==> config.mk <==
export PLATFORM = ihp-sg13g2
export DESIGN_NAME = alu_share_arbiter_flat
export DESIGN_NICKNAME = d
export VERILOG_FILES = /design/src/rtl/alu_share_arbiter_if.sv /design/src/rtl/alu_share_arbiter.sv /design/src/flat_wrapper.sv
export SDC_FILE = /design/constraint.sdc
export NUM_CORES = 1
export LEC_CHECK = 0
export BUFFER_PORTS_ARGS = -buffer_cell sg13g2_buf_2
export CAP_MARGIN = 30
export CORE_ASPECT_RATIO = 1.75
export CORE_UTILIZATION = 43
export DETAILED_ROUTE_END_ITERATION = 7
export PLACE_DENSITY = 0.81
export SYNTH_ARGS = -nofsm -noshare
export SYNTH_HDL_FRONTEND = slang
export SYNTH_SLANG_ARGS = --single-unit
export TNS_END_PERCENT = 100
==> constraint.sdc <==
create_clock -name clk -period 2.9 [get_ports clk]
set_clock_uncertainty 0.2 [all_clocks]
set_input_delay 0.58 -clock clk [delete_from_list [all_inputs] [get_ports clk]]
set_output_delay 0.58 -clock clk [all_outputs]
set_load 0.03 [all_outputs]
==> src/rtl/alu_share_arbiter_if.sv <==
// Purpose : request/response and ALU-side signal bundle for alu_share_arbiter.
// Signals : two requester channels (reqN_valid/ready/a/b/op), two response
//           channels (rspN_valid/ready) with a shared result and zero flag,
//           the ALU operand/select/result path and a busy indicator.
// Modports: slave  - the arbiter
//           master - the environment (requesters, responders, external ALU)
interface alu_share_arbiter_if #(
  parameter int unsigned WIDTH = 32,
  parameter int unsigned OPW   = 3
);
  logic             req0_valid;
  logic             req0_ready;
  logic [WIDTH-1:0] req0_a;
  logic [WIDTH-1:0] req0_b;
  logic [OPW-1:0]   req0_op;

  logic             req1_valid;
  logic             req1_ready;
  logic [WIDTH-1:0] req1_a;
  logic [WIDTH-1:0] req1_b;
  logic [OPW-1:0]   req1_op;

  logic             rsp0_valid;
  logic             rsp0_ready;
  logic             rsp1_valid;
  logic             rsp1_ready;
  logic [WIDTH-1:0] rsp_result;
  logic             rsp_zero;

  logic [WIDTH-1:0] alu_a;
  logic [WIDTH-1:0] alu_b;
  logic [OPW-1:0]   alu_sel;
  logic [WIDTH-1:0] alu_result;

  logic             busy;

  modport slave (
    input  req0_valid, req0_a, req0_b, req0_op,
    output req0_ready,
    input  req1_valid, req1_a, req1_b, req1_op,
    output req1_ready,
    output rsp0_valid, rsp1_valid, rsp_result, rsp_zero,
    input  rsp0_ready, rsp1_ready,
    output alu_a, alu_b, alu_sel,
    input  alu_result,
    output busy
  );

  modport master (
    output req0_valid, req0_a, req0_b, req0_op,
    input  req0_ready,
    output req1_valid, req1_a, req1_b, req1_op,
    input  req1_ready,
    input  rsp0_valid, rsp1_valid, rsp_result, rsp_zero,
    output rsp0_ready, rsp1_ready,
    input  alu_a, alu_b, alu_sel,
    output alu_result,
    input  busy
  );
endinterface

==> src/rtl/alu_share_arbiter.sv <==
// Purpose : shares one external combinational ALU between two requesters.
//           Round-robin arbitration in IDLE, one EXEC cycle to capture the ALU
//           result, then RESP until the owning requester takes the result.
// Ports   : clk   - rising-edge clock
//           reset - asynchronous, active-high reset
//           bus   - alu_share_arbiter_if.slave (request, response, ALU, busy)
module alu_share_arbiter #(
  parameter int unsigned WIDTH = 32,
  parameter int unsigned OPW   = 3
) (
  input  logic                clk,
  input  logic                reset,
  alu_share_arbiter_if.slave  bus
);

  typedef enum logic [1:0] {
    S_IDLE = 2'd0,
    S_EXEC = 2'd1,
    S_RESP = 2'd2
  } state_t;

  state_t           r_state,      w_state_nxt;
  logic             r_last_grant, w_last_grant_nxt;
  logic             r_owner,      w_owner_nxt;
  logic [WIDTH-1:0] r_alu_a,      w_alu_a_nxt;
  logic [WIDTH-1:0] r_alu_b,      w_alu_b_nxt;
  logic [OPW-1:0]   r_alu_sel,    w_alu_sel_nxt;
  logic [WIDTH-1:0] r_rsp_result, w_rsp_result_nxt;
  logic             r_rsp_zero,   w_rsp_zero_nxt;
  logic             r_rsp0_valid, w_rsp0_valid_nxt;
  logic             r_rsp1_valid, w_rsp1_valid_nxt;
  logic             r_busy,       w_busy_nxt;

  logic             w_grant0;
  logic             w_grant1;
  logic             w_req0_ready;
  logic             w_req1_ready;
  logic             w_owner_rsp_ready;

  // Requester 0 wins unless requester 1 also asks and 0 was served last.
  assign w_grant0 = bus.req0_valid & (~bus.req1_valid | r_last_grant);
  assign w_grant1 = bus.req1_valid & ~w_grant0;

  // Only the owner's response ready can close a transaction.
  assign w_owner_rsp_ready = r_owner ? bus.rsp1_ready : bus.rsp0_ready;

  // Next-state and next-register values; every register holds by default.
  always_comb begin
    w_state_nxt      = r_state;
    w_last_grant_nxt = r_last_grant;
    w_owner_nxt      = r_owner;
    w_alu_a_nxt      = r_alu_a;
    w_alu_b_nxt      = r_alu_b;
    w_alu_sel_nxt    = r_alu_sel;
    w_rsp_result_nxt = r_rsp_result;
    w_rsp_zero_nxt   = r_rsp_zero;
    w_rsp0_valid_nxt = r_rsp0_valid;
    w_rsp1_valid_nxt = r_rsp1_valid;
    w_busy_nxt       = r_busy;
    w_req0_ready     = 1'b0;
    w_req1_ready     = 1'b0;

    case (r_state)
      S_IDLE: begin
        w_req0_ready = w_grant0;
        w_req1_ready = w_grant1;
        if (w_grant0 | w_grant1) begin
          w_owner_nxt      = w_grant1;
          w_last_grant_nxt = w_grant1;
          w_alu_a_nxt      = w_grant1 ? bus.req1_a  : bus.req0_a;
          w_alu_b_nxt      = w_grant1 ? bus.req1_b  : bus.req0_b;
          w_alu_sel_nxt    = w_grant1 ? bus.req1_op : bus.req0_op;
          w_busy_nxt       = 1'b1;
          w_state_nxt      = S_EXEC;
        end
      end

      S_EXEC: begin
        w_rsp_result_nxt = bus.alu_result;
        w_rsp_zero_nxt   = (bus.alu_result == '0);
        w_rsp0_valid_nxt = ~r_owner;
        w_rsp1_valid_nxt = r_owner;
        w_state_nxt      = S_RESP;
      end

      S_RESP: begin
        if (w_owner_rsp_ready) begin
          w_rsp0_valid_nxt = 1'b0;
          w_rsp1_valid_nxt = 1'b0;
          w_busy_nxt       = 1'b0;
          w_state_nxt      = S_IDLE;
        end
      end

      default: begin
        w_rsp0_valid_nxt = 1'b0;
        w_rsp1_valid_nxt = 1'b0;
        w_busy_nxt       = 1'b0;
        w_state_nxt      = S_IDLE;
      end
    endcase
  end

  // State and datapath registers; reset abandons any in-flight operation.
  always_ff @(posedge clk or posedge reset) begin
    if (reset) begin
      r_state      <= S_IDLE;
      r_last_grant <= 1'b1;
      r_owner      <= 1'b0;
      r_alu_a      <= '0;
      r_alu_b      <= '0;
      r_alu_sel    <= '0;
      r_rsp_result <= '0;
      r_rsp_zero   <= 1'b0;
      r_rsp0_valid <= 1'b0;
      r_rsp1_valid <= 1'b0;
      r_busy       <= 1'b0;
    end else begin
      r_state      <= w_state_nxt;
      r_last_grant <= w_last_grant_nxt;
      r_owner      <= w_owner_nxt;
      r_alu_a      <= w_alu_a_nxt;
      r_alu_b      <= w_alu_b_nxt;
      r_alu_sel    <= w_alu_sel_nxt;
      r_rsp_result <= w_rsp_result_nxt;
      r_rsp_zero   <= w_rsp_zero_nxt;
      r_rsp0_valid <= w_rsp0_valid_nxt;
      r_rsp1_valid <= w_rsp1_valid_nxt;
      r_busy       <= w_busy_nxt;
    end
  end

  assign bus.req0_ready = w_req0_ready;
  assign bus.req1_ready = w_req1_ready;
  assign bus.rsp0_valid = r_rsp0_valid;
  assign bus.rsp1_valid = r_rsp1_valid;
  assign bus.rsp_result = r_rsp_result;
  assign bus.rsp_zero   = r_rsp_zero;
  assign bus.alu_a      = r_alu_a;
  assign bus.alu_b      = r_alu_b;
  assign bus.alu_sel    = r_alu_sel;
  assign bus.busy       = r_busy;

endmodule

==> src/flat_wrapper.sv <==
// flat-port wrapper written by rule: the top's interface ports become plain ports
module alu_share_arbiter_flat 
#(
  parameter int unsigned WIDTH = 32,
  parameter int unsigned OPW   = 3
)
  (clk, reset, bus_req0_valid, bus_req0_a, bus_req0_b, bus_req0_op, bus_req0_ready, bus_req1_valid, bus_req1_a, bus_req1_b, bus_req1_op, bus_req1_ready, bus_rsp0_valid, bus_rsp1_valid, bus_rsp_result, bus_rsp_zero, bus_rsp0_ready, bus_rsp1_ready, bus_alu_a, bus_alu_b, bus_alu_sel, bus_alu_result, bus_busy);
  alu_share_arbiter_if #(.WIDTH(WIDTH), .OPW(OPW)) bus_i ();
  input  logic clk;
  input  logic reset;
  input wire logic [$bits(bus_i.req0_valid)-1:0] bus_req0_valid;
  input wire logic [$bits(bus_i.req0_a)-1:0] bus_req0_a;
  input wire logic [$bits(bus_i.req0_b)-1:0] bus_req0_b;
  input wire logic [$bits(bus_i.req0_op)-1:0] bus_req0_op;
  output wire logic [$bits(bus_i.req0_ready)-1:0] bus_req0_ready;
  input wire logic [$bits(bus_i.req1_valid)-1:0] bus_req1_valid;
  input wire logic [$bits(bus_i.req1_a)-1:0] bus_req1_a;
  input wire logic [$bits(bus_i.req1_b)-1:0] bus_req1_b;
  input wire logic [$bits(bus_i.req1_op)-1:0] bus_req1_op;
  output wire logic [$bits(bus_i.req1_ready)-1:0] bus_req1_ready;
  output wire logic [$bits(bus_i.rsp0_valid)-1:0] bus_rsp0_valid;
  output wire logic [$bits(bus_i.rsp1_valid)-1:0] bus_rsp1_valid;
  output wire logic [$bits(bus_i.rsp_result)-1:0] bus_rsp_result;
  output wire logic [$bits(bus_i.rsp_zero)-1:0] bus_rsp_zero;
  input wire logic [$bits(bus_i.rsp0_ready)-1:0] bus_rsp0_ready;
  input wire logic [$bits(bus_i.rsp1_ready)-1:0] bus_rsp1_ready;
  output wire logic [$bits(bus_i.alu_a)-1:0] bus_alu_a;
  output wire logic [$bits(bus_i.alu_b)-1:0] bus_alu_b;
  output wire logic [$bits(bus_i.alu_sel)-1:0] bus_alu_sel;
  input wire logic [$bits(bus_i.alu_result)-1:0] bus_alu_result;
  output wire logic [$bits(bus_i.busy)-1:0] bus_busy;
  assign bus_i.req0_valid = bus_req0_valid;
  assign bus_i.req0_a = bus_req0_a;
  assign bus_i.req0_b = bus_req0_b;
  assign bus_i.req0_op = bus_req0_op;
  assign bus_req0_ready = bus_i.req0_ready;
  assign bus_i.req1_valid = bus_req1_valid;
  assign bus_i.req1_a = bus_req1_a;
  assign bus_i.req1_b = bus_req1_b;
  assign bus_i.req1_op = bus_req1_op;
  assign bus_req1_ready = bus_i.req1_ready;
  assign bus_rsp0_valid = bus_i.rsp0_valid;
  assign bus_rsp1_valid = bus_i.rsp1_valid;
  assign bus_rsp_result = bus_i.rsp_result;
  assign bus_rsp_zero = bus_i.rsp_zero;
  assign bus_i.rsp0_ready = bus_rsp0_ready;
  assign bus_i.rsp1_ready = bus_rsp1_ready;
  assign bus_alu_a = bus_i.alu_a;
  assign bus_alu_b = bus_i.alu_b;
  assign bus_alu_sel = bus_i.alu_sel;
  assign bus_i.alu_result = bus_alu_result;
  assign bus_busy = bus_i.busy;
  alu_share_arbiter #(.WIDTH(WIDTH), .OPW(OPW)) u_core (.clk(clk), .reset(reset), .bus(bus_i));
endmodule
# == After elaboration in Yosys (flattened, before gate mapping) ==
# Index checks and enable logic that the tools add are counted.
# op_classes
n_eq_ne,4
muxes,14
n_bitwise,9
n_reduce_logical,6
# op_table
operator,n
32-bit 2-to-1 mux,2
32-bit logical NOT,1
1-bit one-hot mux with 3 select lines,3
2-bit one-hot mux with 3 select lines,1
2-bit AND reduction,3
1-bit 2-to-1 mux,5
1-bit NOT,5
2-bit 2-to-1 mux,2
2-bit by 1-bit inequality test with 1-bit output (second input constant),2
3-bit 2-to-1 mux,1
3-bit AND reduction,1
1-bit AND,2
2-bit by 1-bit equality test with 1-bit output (second input constant),1
2-bit equality test (second input constant),1
2-bit logical NOT,1
1-bit OR,2
# totals
register_bits,107
input_bits,172
out_inout_bits,105
word_cells,44

# == Longest topological paths before layout ==
# Gate-level depths: netlist (run 1).
# depth
ltp_word,8
depth_mapped,7
ltp_nobuf,4

# == Worst setup path after synthesis (run 1) ==
# No wires, ideal clock.
# synth_timing
path_type,input -> output
from,input bus_req0_valid
to,output bus_req1_ready
t_arrival_ns,1.130
required_ns,2.120
setup_slack_ns,0.990
stages,6
n_path_buf,3
cell_sequence,inv_2 o21ai_1 buf_8 buf_16 buf_16 nor3_2
# synth_between
elab_chain_len,4
# synth_lines
item,line,rtl
start: declaration,flat_wrapper.sv:11,input wire logic [$bits(bus_i.req0_valid)-1:0] bus_req0_valid;
1-bit AND,alu_share_arbiter.sv:41,assign w_grant0 = bus.req0_valid & (~bus.req1_valid | r_last_grant);
1-bit NOT,alu_share_arbiter.sv:42,assign w_grant1 = bus.req1_valid & ~w_grant0;
1-bit AND,alu_share_arbiter.sv:42,
1-bit 2-to-1 mux,alu_share_arbiter.sv:63,case (r_state)
end: declaration,flat_wrapper.sv:20,output wire logic [$bits(bus_i.req1_ready)-1:0] bus_req1_ready;
# No other way between the ends.

# == Worst setup path after layout (run 1) ==
# Ends and elaborated chain as after synthesis.

==> reports/metrics.yaml, run 1 <==
status:
  status: "complete, but fails checks"
  violations: "max-fanout violations"
yosys:
  synth.avg_cell_area_um2: 27.61
  synth-seq-cells: 107
  yosys_warnings: 1
  syn_inst: 333
  synth_cell_type_count: 24
  ys_top_cells_by_area: "dfrbpq_1 (57%), mux2_1 (33%), buf_8 (2.8%)"
  synth_top_cell_by_area: "dfrbpq_1"
  syn_area_um2: 9195
  synth_top_area_share_pct: 57.00
  seq_area_frac_synth_pct: 57.00
  synth_nets: 505
  synthFlopType: "dfrbpq_1"
drt:
  ant_nets: 0
  wire_per_inst_um: 33.47
  vias: 3646
  drc: 0
  wirelength_mm: 21.92
  drtIter0Drc: 188
  first_pass_iters: 4
  viasPerCell: 5.566
finish:
  layout.nets: 824
  design_area_um2: 12270
  nFillCells: 1013
  synthToLayoutAreaGrowth_pct: 33.41
  finish.utilization_pct: 59.05
  drive_gt1_share_pct: 45.95
  num_antenna_cells: 0
  fin_cells: 655
power_and_ir_drop:
  total_leakage_power_nw: 638.8
  peakVddDrop_v: 0.004772
  comb_power_share_pct: 35.5
  intPower_w: 0.005023
  seq_power_share_pct: 46.8
  clock_power_share_pct: 17.7
  p_sw_w: 0.001995
  p_sw_share_pct: 28.42
  power_density_nw_per_um2: 572.1
clocking:
  cts_htree_levels: 4
  clockRootBuffer: "buf_8"
  clock_latency_ns: 0.29
  cts_buffers: 17
  cts_resized: 0
  cts_hold_buffers: 0
  cts_buffer_depth: 2
  cts.sinks: 107
  clk_pin_slew_ns: 0.03
  postCtsSetupRepairBufs: 0
  cts_tree: "done"
placed_design:
  globalplace.congestion: 0.6741
  dpl.cell_count: 633
  placed_cell_area_um2: 11490
  dpl.hpwl_mm: 18.87
  port_buffers: 276
  post-place-ws_ns: 0.7845
global_routing:
  grt_pass1_vias: 4177
  grt_pass1_wl_mm: 32.10
  antenna_found_initial: 0
  grt_remaining_overflow: 0
  grt_max_degree: 17
  grt_usage_pct: 8.970
setup_path:
  crit_top_cell: "buf_2"
  path_cells: "buf_2 > inv_2 > o21ai_1 > nor3_2 > buf_2"
  rr_worst_depth: 6
  reg2reg_slack_ns: 1.17
  worst_ep_required_time_ns: 2.12
  r2r-end: "u_core.bus.rsp_result[11]"
  r2r_start: "u_core.r_state[1]"
  cp_num_cells: 5
  endpoint_kind: "primary output"
  critPathBufInv: 3
  crit_path_top_delay_cell: "o21ai_1"
  worst_ep_arrival_time_ns: 1.12
  crit_fanout: 5
  critPathMaxStageDelay_ns: 0.23
  critPathTopFamily: "buffers and inverters"
  worstSetupPathType: "primary input to primary output"
  cp-start-kind: "primary input"
timing:
  hold_violations: 0
  finalSetupViolations: 0
  setup_slack_ns: 0.9956
  finalCriticalPeriod_ns: 1.904
  fmax_mhz: 525.1
  slew_viol_final: 0
  rsz0062_at_grt: "false"
  fanout_violations: 1
  finalCritPeriodShare_pct: 65.67
  relSlewSlack_pct: 88.18
  worstMarginPinSlew_ns: 0.2963
  fin_tns_setup_ns: 0
floorplan:
  die_width_um: 145.5
  start_util_pct: 44.26
  pin_count: 277
  rows: 50
  core_um2: 20770
  design.die.area_um2: 33250
  nWellTaps: 0
  fp.dieH_um: 228.5
run:
  maxCapViolCount: 0
min_path:
  min_from: "u_core.bus.busy"
  holdPathEnd: "u_core.bus.busy"
  min-delay-path-class: "flop to flop"
  whs_path_depth: 2
-- cell usage after synthesis, types with 2 or more instances --
| cell | count |
|---|---|
| inv_1 | 4 |
| nor4_1 | 8 |
| nand2_1 | 3 |
| nand4_1 | 2 |
| mux2_1 | 167 |
| dfrbpq_1 | 107 |
| a21oi_1 | 2 |
| buf_2 | 2 |
| buf_16 | 5 |
| o21ai_1 | 3 |
| nand2b_1 | 2 |
| buf_4 | 2 |
| buf_8 | 11 |
| nor2_1 | 2 |
| a21o_1 | 4 |
-- registers in the layout (all words and copies together) (netlist names) --
name and flops:
u_core.r_state 2, u_core.bus.busy 1, u_core.bus.rsp_zero 1, u_core.bus.rsp0_valid 1, u_core.bus.alu_sel 3, u_core.r_owner 1, u_core.bus.rsp1_valid 1, u_core.bus.alu_b 32
u_core.bus.alu_a 32, u_core.r_last_grant 1, u_core.bus.rsp_result 32
-- logic make-up (layout without fill, tap and decap cells) --
| group | count (synthesis) | in the layout | synth area share [%] |
|---|---|---|---|
| compound gates | 10 | 10 | 1.164 |
| buf+inv | 26 | 348 | 6.314 |
| flops | 107 | 107 | 57.00 |
| mux | 167 | 167 | 32.95 |
| simple gates | 23 | 23 | 2.565 |
-- area by class of cell --
| class | count | area (um^2) | share of cell area (%) |
|---|---|---|---|
| clock buffers | 17 | 749.3 | 6.109 |
| clock inverters | 5 | 27.22 | 0.2219 |
| flip-flops and latches | 107 | 5242 | 42.73 |
| inverters | 6 | 47.17 | 0.3846 |
| multi-input cells | 200 | 3373 | 27.50 |
| repair buffers | 320 | 2829 | 23.06 |
-- per-layer routing --
layer / GRT usage [%] / wire length, um / up-vias
Metal1: - / - / 1939
Metal2: 22.16 / 11620 / 1677
Metal4: 0.09809 / 207 / 0
Metal5: 0 / 0 / -
Metal3: 14.57 / 10100 / 30
-- worst reg2reg max path: cells and delay by family, from the launching register on --
family,cells,stage delay (ns)
AND/OR/NAND/NOR,1,0.18
buffers and inverters,4,0.77
flip-flops,1,0.25
multiplexers,1,0.22
-- through the flow --
stage	total power, W	hold slack [ns]
2_1_floorplan	0.005097	0.1034
3_3_place_gp	0.005750	0.08769
3_5_place_dp	0.005818	0.08987
4_1_cts	0.007069	0.09882
5_1_grt	0.007301	0.1213
6_report	0.007019	0.09690
-- worst max path at each step --
stage	from	to	slack [ns]
6_report	bus_req0_valid	bus_req1_ready	1.0
5_1_grt	bus_req0_valid	bus_req1_ready	0.95
4_1_cts	bus_req0_valid	bus_req1_ready	1.0
3_5_place_dp	bus_req0_valid	u_core.bus.alu_a[21]	0.78
3_3_place_gp	bus_req0_valid	u_core.bus.alu_a[21]	0.85
2_1_floorplan	reset	u_core.bus.alu_a[0]	0.07
-- power by group through the flow --
stage	registers, W	logic [W]	clock network, W
after floorplan	0.00390	0.00120	0
after global placement	0.00328	0.00247	0
after detailed placement	0.00330	0.00252	0
after CTS	0.00329	0.00251	0.00126
after global routing	0.00335	0.00264	0.00131
final	0.00328	0.00249	0.00124
-- cells in the final DEF, fill, tap and decap left out, types with 2 or more instances in the layout --
master,synthesis,routed
inv_1,4,9
a21o_1,4,4
nand2b_1,2,2
nor2_1,2,2
buf_2,2,279
nand4_1,2,2
nand2_1,3,3
dfrbpq_1,107,107
buf_16,5,16
nor4_1,8,8
buf_1,0,41
a21oi_1,2,2
o21ai_1,3,3
mux2_1,167,167
Power figures use the tool's default switching activity.
==> run 2: changes to the inputs <==
- clock period: 2.9 -> 1.66 ns (I/O delays scaled with it)
==> run 2 against run 1 <==
Against the previous run: the run still ends with max-fanout violations unresolved; first-iteration DRC count stayed put; cell count is 0.92% higher; utilization rose by 1.2 points; largest power group unchanged; clock power rose by 75%; count of clock-buffer cells in the layout did not move; design area up 2.0%.
==> reports/metrics.yaml, run 2 (synthesis results as in run 1) <==
status:
  status: "complete, but fails checks"
  violations: "max-fanout violations"
placed_design:
  port_buffers: 276  # unchanged
  post-place-ws_ns: 0.07933  # -0.7052 ns
  globalplace.congestion: 0.6286  # -6.7%
  dpl.hpwl_mm: 18.83  # -0.20%
finish:
  nFillCells: 1034  # +2.1%
  layout.nets: 830  # +0.73%
  synthToLayoutAreaGrowth_pct: 36.09
  num_antenna_cells: 0  # unchanged
  drive_gt1_share_pct: 48.71  # +2.8 points
  mostFrequentLayoutCells: "buf_2 (286), mux2_1 (167), dfrbpq_1 (107), buf_1 (27), buf_16 (16)"
  mostFrequentLayoutCell: "buf_2"
clocking:
  cts.sinks: 107  # unchanged
  cts_htree_levels: 4  # unchanged
  cts_buffer_depth: 2  # unchanged
  cts_buffers: 17  # unchanged
  cts_hold_buffers: 0  # unchanged
  cts_tree: "done"
  clockRootBuffer: "buf_8"
  clock_latency_ns: 0.30  # about the same
  clk_pin_slew_ns: 0.03  # about the same
drt:
  drc: 0  # unchanged
  wl_metal2_mm: 12.23  # +5.3%
  drtIter0Drc: 188  # unchanged
  vias: 3682  # +0.99%
  route.metal3.wl_mm: 9.465  # -6.2%
  viasPerCell: 5.570  # about the same
  first_pass_iters: 4  # unchanged
  wl_metal4_um: 423  # +100%
  wire_per_inst_um: 33.46  # about the same
  wirelength_mm: 22.12  # +0.90%
  ant_nets: 0  # unchanged
timing:
  fanout_violations: 1  # unchanged
  hold_violations: 0  # unchanged
  setup_slack_ns: 0.08129  # -0.9143 ns
  finalCritPeriodShare_pct: 95.10
  relSlewSlack_pct: 90.62  # +2.4 points
  worstMarginPinSlew_ns: 0.2351  # -0.06121 ns
  slew_viol_final: 0  # unchanged
  fmax_mhz: 633.4
  finalSetupViolations: 0  # unchanged
  finalCriticalPeriod_ns: 1.579
power_and_ir_drop:
  p_sw_share_pct: 28.30  # -0.12 points
  clock_power_share_pct: 17.4  # -0.3 points
  intPower_w: 0.008936  # +78%
  comb_power_share_pct: 36.6  # +1.1 points
  seq_power_share_pct: 46.0  # -0.8 points
  power.total_w: 0.01246  # +78%
  p_sw_w: 0.003528  # +77%
  peakVddDrop_v: 0.01999  # +320%
  power_density_nw_per_um2: 996.1  # +74%
  total_leakage_power_nw: 624.9  # -2.2%
global_routing:
  antenna_found_initial: 0  # unchanged
  grt_usage_pct: 8.979  # +0.0090 points
  grt_max_degree: 17  # unchanged
  grt_pass1_wl_mm: 32.44  # +1.1%
  grt_remaining_overflow: 0  # unchanged
  grt_pass1_vias: 4122  # -1.3%
floorplan:
  pin_count: 277  # unchanged
  design.die.area_um2: 33250  # unchanged
  core_um2: 20770  # unchanged
  start_util_pct: 44.26  # unchanged
  rows: 50  # unchanged
  die_width_um: 145.5  # unchanged
  fp.dieH_um: 228.5  # unchanged
  nWellTaps: 0  # unchanged
setup_path:
  worst_ep_required_time_ns: 1.13  # -0.99 ns
  critPathBufInv: 2  # -1
  worstSetupPathType: "flop to primary output"
  crit_fanout: 8  # +3
  crit_path_top_delay_cell: "buf_4"
  critPathMaxStageDelay_ns: 0.20  # -0.03 ns
  path_cells: "o21ai_1 > buf_4 > nor3_2 > buf_2"
  startpoint: "u_core.r_last_grant"
  r2r_start: "u_core.r_last_grant"
  worst_ep_arrival_time_ns: 1.05  # -0.07 ns
  cp-start-kind: "flop"
  critPathTopFamily: "buffers and inverters"
  endpoint_kind: "primary output"
min_path:
  min_from: "bus_alu_result[15]"
  min-delay-path-class: "primary input to flop"
run:
  maxCapViolCount: 0  # unchanged
-- run 2: power by group through the flow --
stage | clock, W | combinational [W] | sequential [W]
finish | 0.00217 | 0.00456 | 0.00574
floorplan | 0 | 0.00209 | 0.00679
detailed placement | 0 | 0.00461 | 0.00577
global route | 0.00231 | 0.00481 | 0.00585
global placement | 0 | 0.00452 | 0.00573
CTS | 0.00221 | 0.00462 | 0.00576
-- run 2: worst register-to-register path, stage by stage (launching register included) --
cell	delay, ns
dfrbpq_1	0.19
o21ai_1	0.18
buf_8	0.14
buf_1	0.18
mux2_1	0.21
mux2_1	0.12
-- run 2: final timing paths --
path	to	slack [ns]	depth (start not counted)
max	bus_req1_ready	0.08	4
min	u_core.bus.rsp_result[15]	0.04	2
max reg2reg	u_core.bus.alu_b[24]	0.31	5
min reg2reg	u_core.bus.busy	0.10	2
max in group asynchronous	u_core.bus.alu_b[20]	0.71	4
min in group asynchronous	u_core.bus.alu_a[24]	0.08	2
-- run 2: per-stage QoR --
| stage | TNS [ns] | instance area, um^2 | instances | hold slack [ns] | utilization [%] |
|---|---|---|---|---|---|
| floorplan | 0 | 9201 | 333 | 0.1034 | - |
| detailed placement | 0 | 11730 | 639 | 0.09824 | 56.47 |
| global route | -0.01063 | 12510 | 661 | 0.005386 | 60.24 |
| CTS | 0 | 12510 | 661 | 0.01708 | 60.21 |
| finish | 0 | 12510 | 661 | 0.03560 | 60.24 |
| global placement | 0 | 11730 | 639 | 0.08649 | 56.47 |
-- run 2: cell type report --
cell class / count / area [um^2] / area share, %
Clock inverter: 5 / 27.22 / 0.2175
Timing Repair Buffer: 326 / 3070 / 24.53
Multi-Input combinational cell: 200 / 3373 / 26.95
Clock buffer: 17 / 749.3 / 5.988
Inverter: 6 / 52.62 / 0.4205
Sequential cell: 107 / 5242 / 41.89
-- run 2: metal layers --
metal | up-vias | share of wire (%) | global-route usage [%]
Metal1 | 1950 | - | -
Metal2 | 1696 | 55 | 23.60
Metal3 | 36 | 43 | 13.34
Metal4 | 0 | 1.9 | 0.3503
Metal5 | - | 0 | 0
-- run 2: repair_timing --
item,4_1_cts,5_1_grt
setup endpoints to repair,0,1
setup buffers,0,0
gates resized for setup,0,1
hold endpoints to repair,0,0
==> run 3: changes to the inputs <==
- REMOVE_ABC_BUFFERS: default -> 1
==> run 3 against run 2 <==
Against the previous run: the flow still finishes with violations (max-fanout violations); first-iteration DRC count decreased by 14%; combinational power decreased by 1%; flip-flop and latch count unchanged; sequential power about the same; global-route usage about the same; highest routed layer unchanged.
==> reports/metrics.yaml, run 3 (synthesis results as in run 1) <==
clocking:
  cts_buffers: 17  # unchanged
  cts_resized: 0  # unchanged
  cts_tree: "done"
  postCtsSetupRepairBufs: 0  # unchanged
  clk_pin_slew_ns: 0.03  # about the same
  clock_latency_ns: 0.29  # about the same
  cts_buffer_depth: 2  # unchanged
  clockRootBuffer: "buf_8"
  cts_hold_buffers: 0  # unchanged
  cts.sinks: 107  # unchanged
  cts_htree_levels: 4  # unchanged
min_path:
  min-delay-path-class: "primary input to flop"
  whs_path_depth: 2  # unchanged
  holdPathEnd: "u_core.bus.rsp_result[10]"
  min_from: "bus_alu_result[10]"
floorplan:
  core_um2: 20770  # unchanged
  nWellTaps: 0  # unchanged
  start_util_pct: 44.26  # unchanged
  fp.dieH_um: 228.5  # unchanged
  rows: 50  # unchanged
  pin_count: 277  # unchanged
  design.die.area_um2: 33250  # unchanged
  die_width_um: 145.5  # unchanged
timing:
  fanout_violations: 1  # unchanged
  fmax_mhz: 640.4  # +1.1%
  finalCritPeriodShare_pct: 94.07  # -1.0 points
  rsz0062_at_grt: "false"
  finalSetupViolations: 0  # unchanged
  holdWs_ns: 0.03960  # +0.004001 ns
  slew_viol_final: 0  # unchanged
  setup_slack_ns: 0.09848  # +0.01719 ns
  relSlewSlack_pct: 87.81  # -2.8 points
  finalCriticalPeriod_ns: 1.562  # -0.01719 ns
  worstMarginPinSlew_ns: 0.3056  # +0.07053 ns
  hold_violations: 0  # unchanged
finish:
  design_area_um2: 12480  # -0.26%
  mostFrequentLayoutCells: "buf_2 (286), mux2_1 (167), dfrbpq_1 (107), buf_1 (31), buf_16 (16)"
  drive_gt1_share_pct: 48.11  # -0.60 points
  nFillCells: 984  # -4.8%
  num_antenna_cells: 0  # unchanged
  synthToLayoutAreaGrowth_pct: 35.73
  layout.nets: 832  # +0.24%
  mostFrequentLayoutCell: "buf_2"
setup_path:
  crit_path_top_delay_cell: "dfrbpq_1"
  crit_fanout: 3  # -5
  endpoint_kind: "primary output"
  path_cells: "o21ai_1 > buf_1 > nor3_2 > buf_2"
  cp-start-kind: "flop"
  critPathTopFamily: "buffers and inverters"
  reg2reg_slack_ns: 0.28  # -0.03 ns
  worst_ep_required_time_ns: 1.13  # about the same
  critPathMaxStageDelay_ns: 0.19  # about the same
  critPathBufInv: 2  # unchanged
  rr_worst_depth: 5  # unchanged
  worstSetupPathType: "flop to primary output"
  worst_ep_arrival_time_ns: 1.03  # -0.02 ns
  r2r-end: "u_core.bus.alu_b[17]"
  r2r_start: "u_core.r_last_grant"
drt:
  first_pass_iters: 4  # unchanged
  wirelength_mm: 22.29  # +0.78%
  wire_per_inst_um: 33.62  # +0.48%
  viasPerCell: 5.712  # +2.5%
  drc: 0  # unchanged
  vias: 3787  # +2.9%
  drtIter0Drc: 162  # -14%
  ant_nets: 0  # unchanged
global_routing:
  grt_pass1_vias: 4191  # +1.7%
  grt_max_degree: 17  # unchanged
  grt_usage_pct: 9.027  # +0.048 points
  grt_pass1_wl_mm: 32.56  # +0.35%
  grt_remaining_overflow: 0  # unchanged
  antenna_found_initial: 0  # unchanged
placed_design:
  post-place-ws_ns: 0.04334  # -0.03599 ns
  port_buffers: 276  # unchanged
  placed_cell_area_um2: 11700  # -0.23%
  globalplace.congestion: 0.6364  # +1.2%
  dpl.hpwl_mm: 18.86  # +0.16%
power_and_ir_drop:
  power.total_w: 0.01243  # -0.31%
  power_density_nw_per_um2: 995.6  # about the same
  total_leakage_power_nw: 636.8  # +1.9%
  peakVddDrop_v: 0.008084  # -60%
run:
  maxCapViolCount: 0  # unchanged
status:
  status: "complete, but fails checks"
  violations: "max-fanout violations"
==> run 3: cell types whose count changed in the layout (fill, tap and decap cells not counted), sizes merged <==
cell	before	now
buf	343	345
==> run 3: how the worst max path moves through the flow <==
stage	start	endpoint	slack, ns	cells after the start
3_5_place_dp	bus_req0_valid	u_core.bus.alu_a[7]	0.04	8
4_1_cts	u_core.r_last_grant	bus_req1_ready	0.09	4
3_3_place_gp	bus_req0_valid	u_core.bus.alu_a[27]	0.12	8
2_1_floorplan	bus_req0_valid	u_core.r_owner	-2.11	4
6_report	u_core.r_last_grant	bus_req1_ready	0.1	4
5_1_grt	u_core.r_last_grant	bus_req1_ready	0.03	4
==> run 3: metal layers <==
metal / GRT usage (%) / wire (um)
Metal5: 0 / 0
Metal4: 0 / 350
Metal3: 14.58 / 10490
Metal2: 22.51 / 11450
==> run 3: cell type report <==
class	count	area, um^2	share of cell area, %
clock buffers	17	749.3	6.004
clock inverters	5	27.22	0.2181
repair buffers	328	3043	24.38
multi-input cells	200	3373	27.02
inverters	6	47.17	0.3780
flip-flops and latches	107	5242	42.00
==> run 3: power breakdown <==
group          switching [W]  internal, W
sequential          0.000464      0.00527
clock               0.000728      0.00145
combinational        0.00236      0.00215
==> run 3: stage by stage <==
step           cells  setup TNS [ns]  util, %
4_1_cts          663               0    60.08
2_1_floorplan    313         -239.77        -
3_5_place_dp     641               0    56.34
5_1_grt          663               0    60.08
6_report         663               0    60.08
3_3_place_gp     640               0    56.31
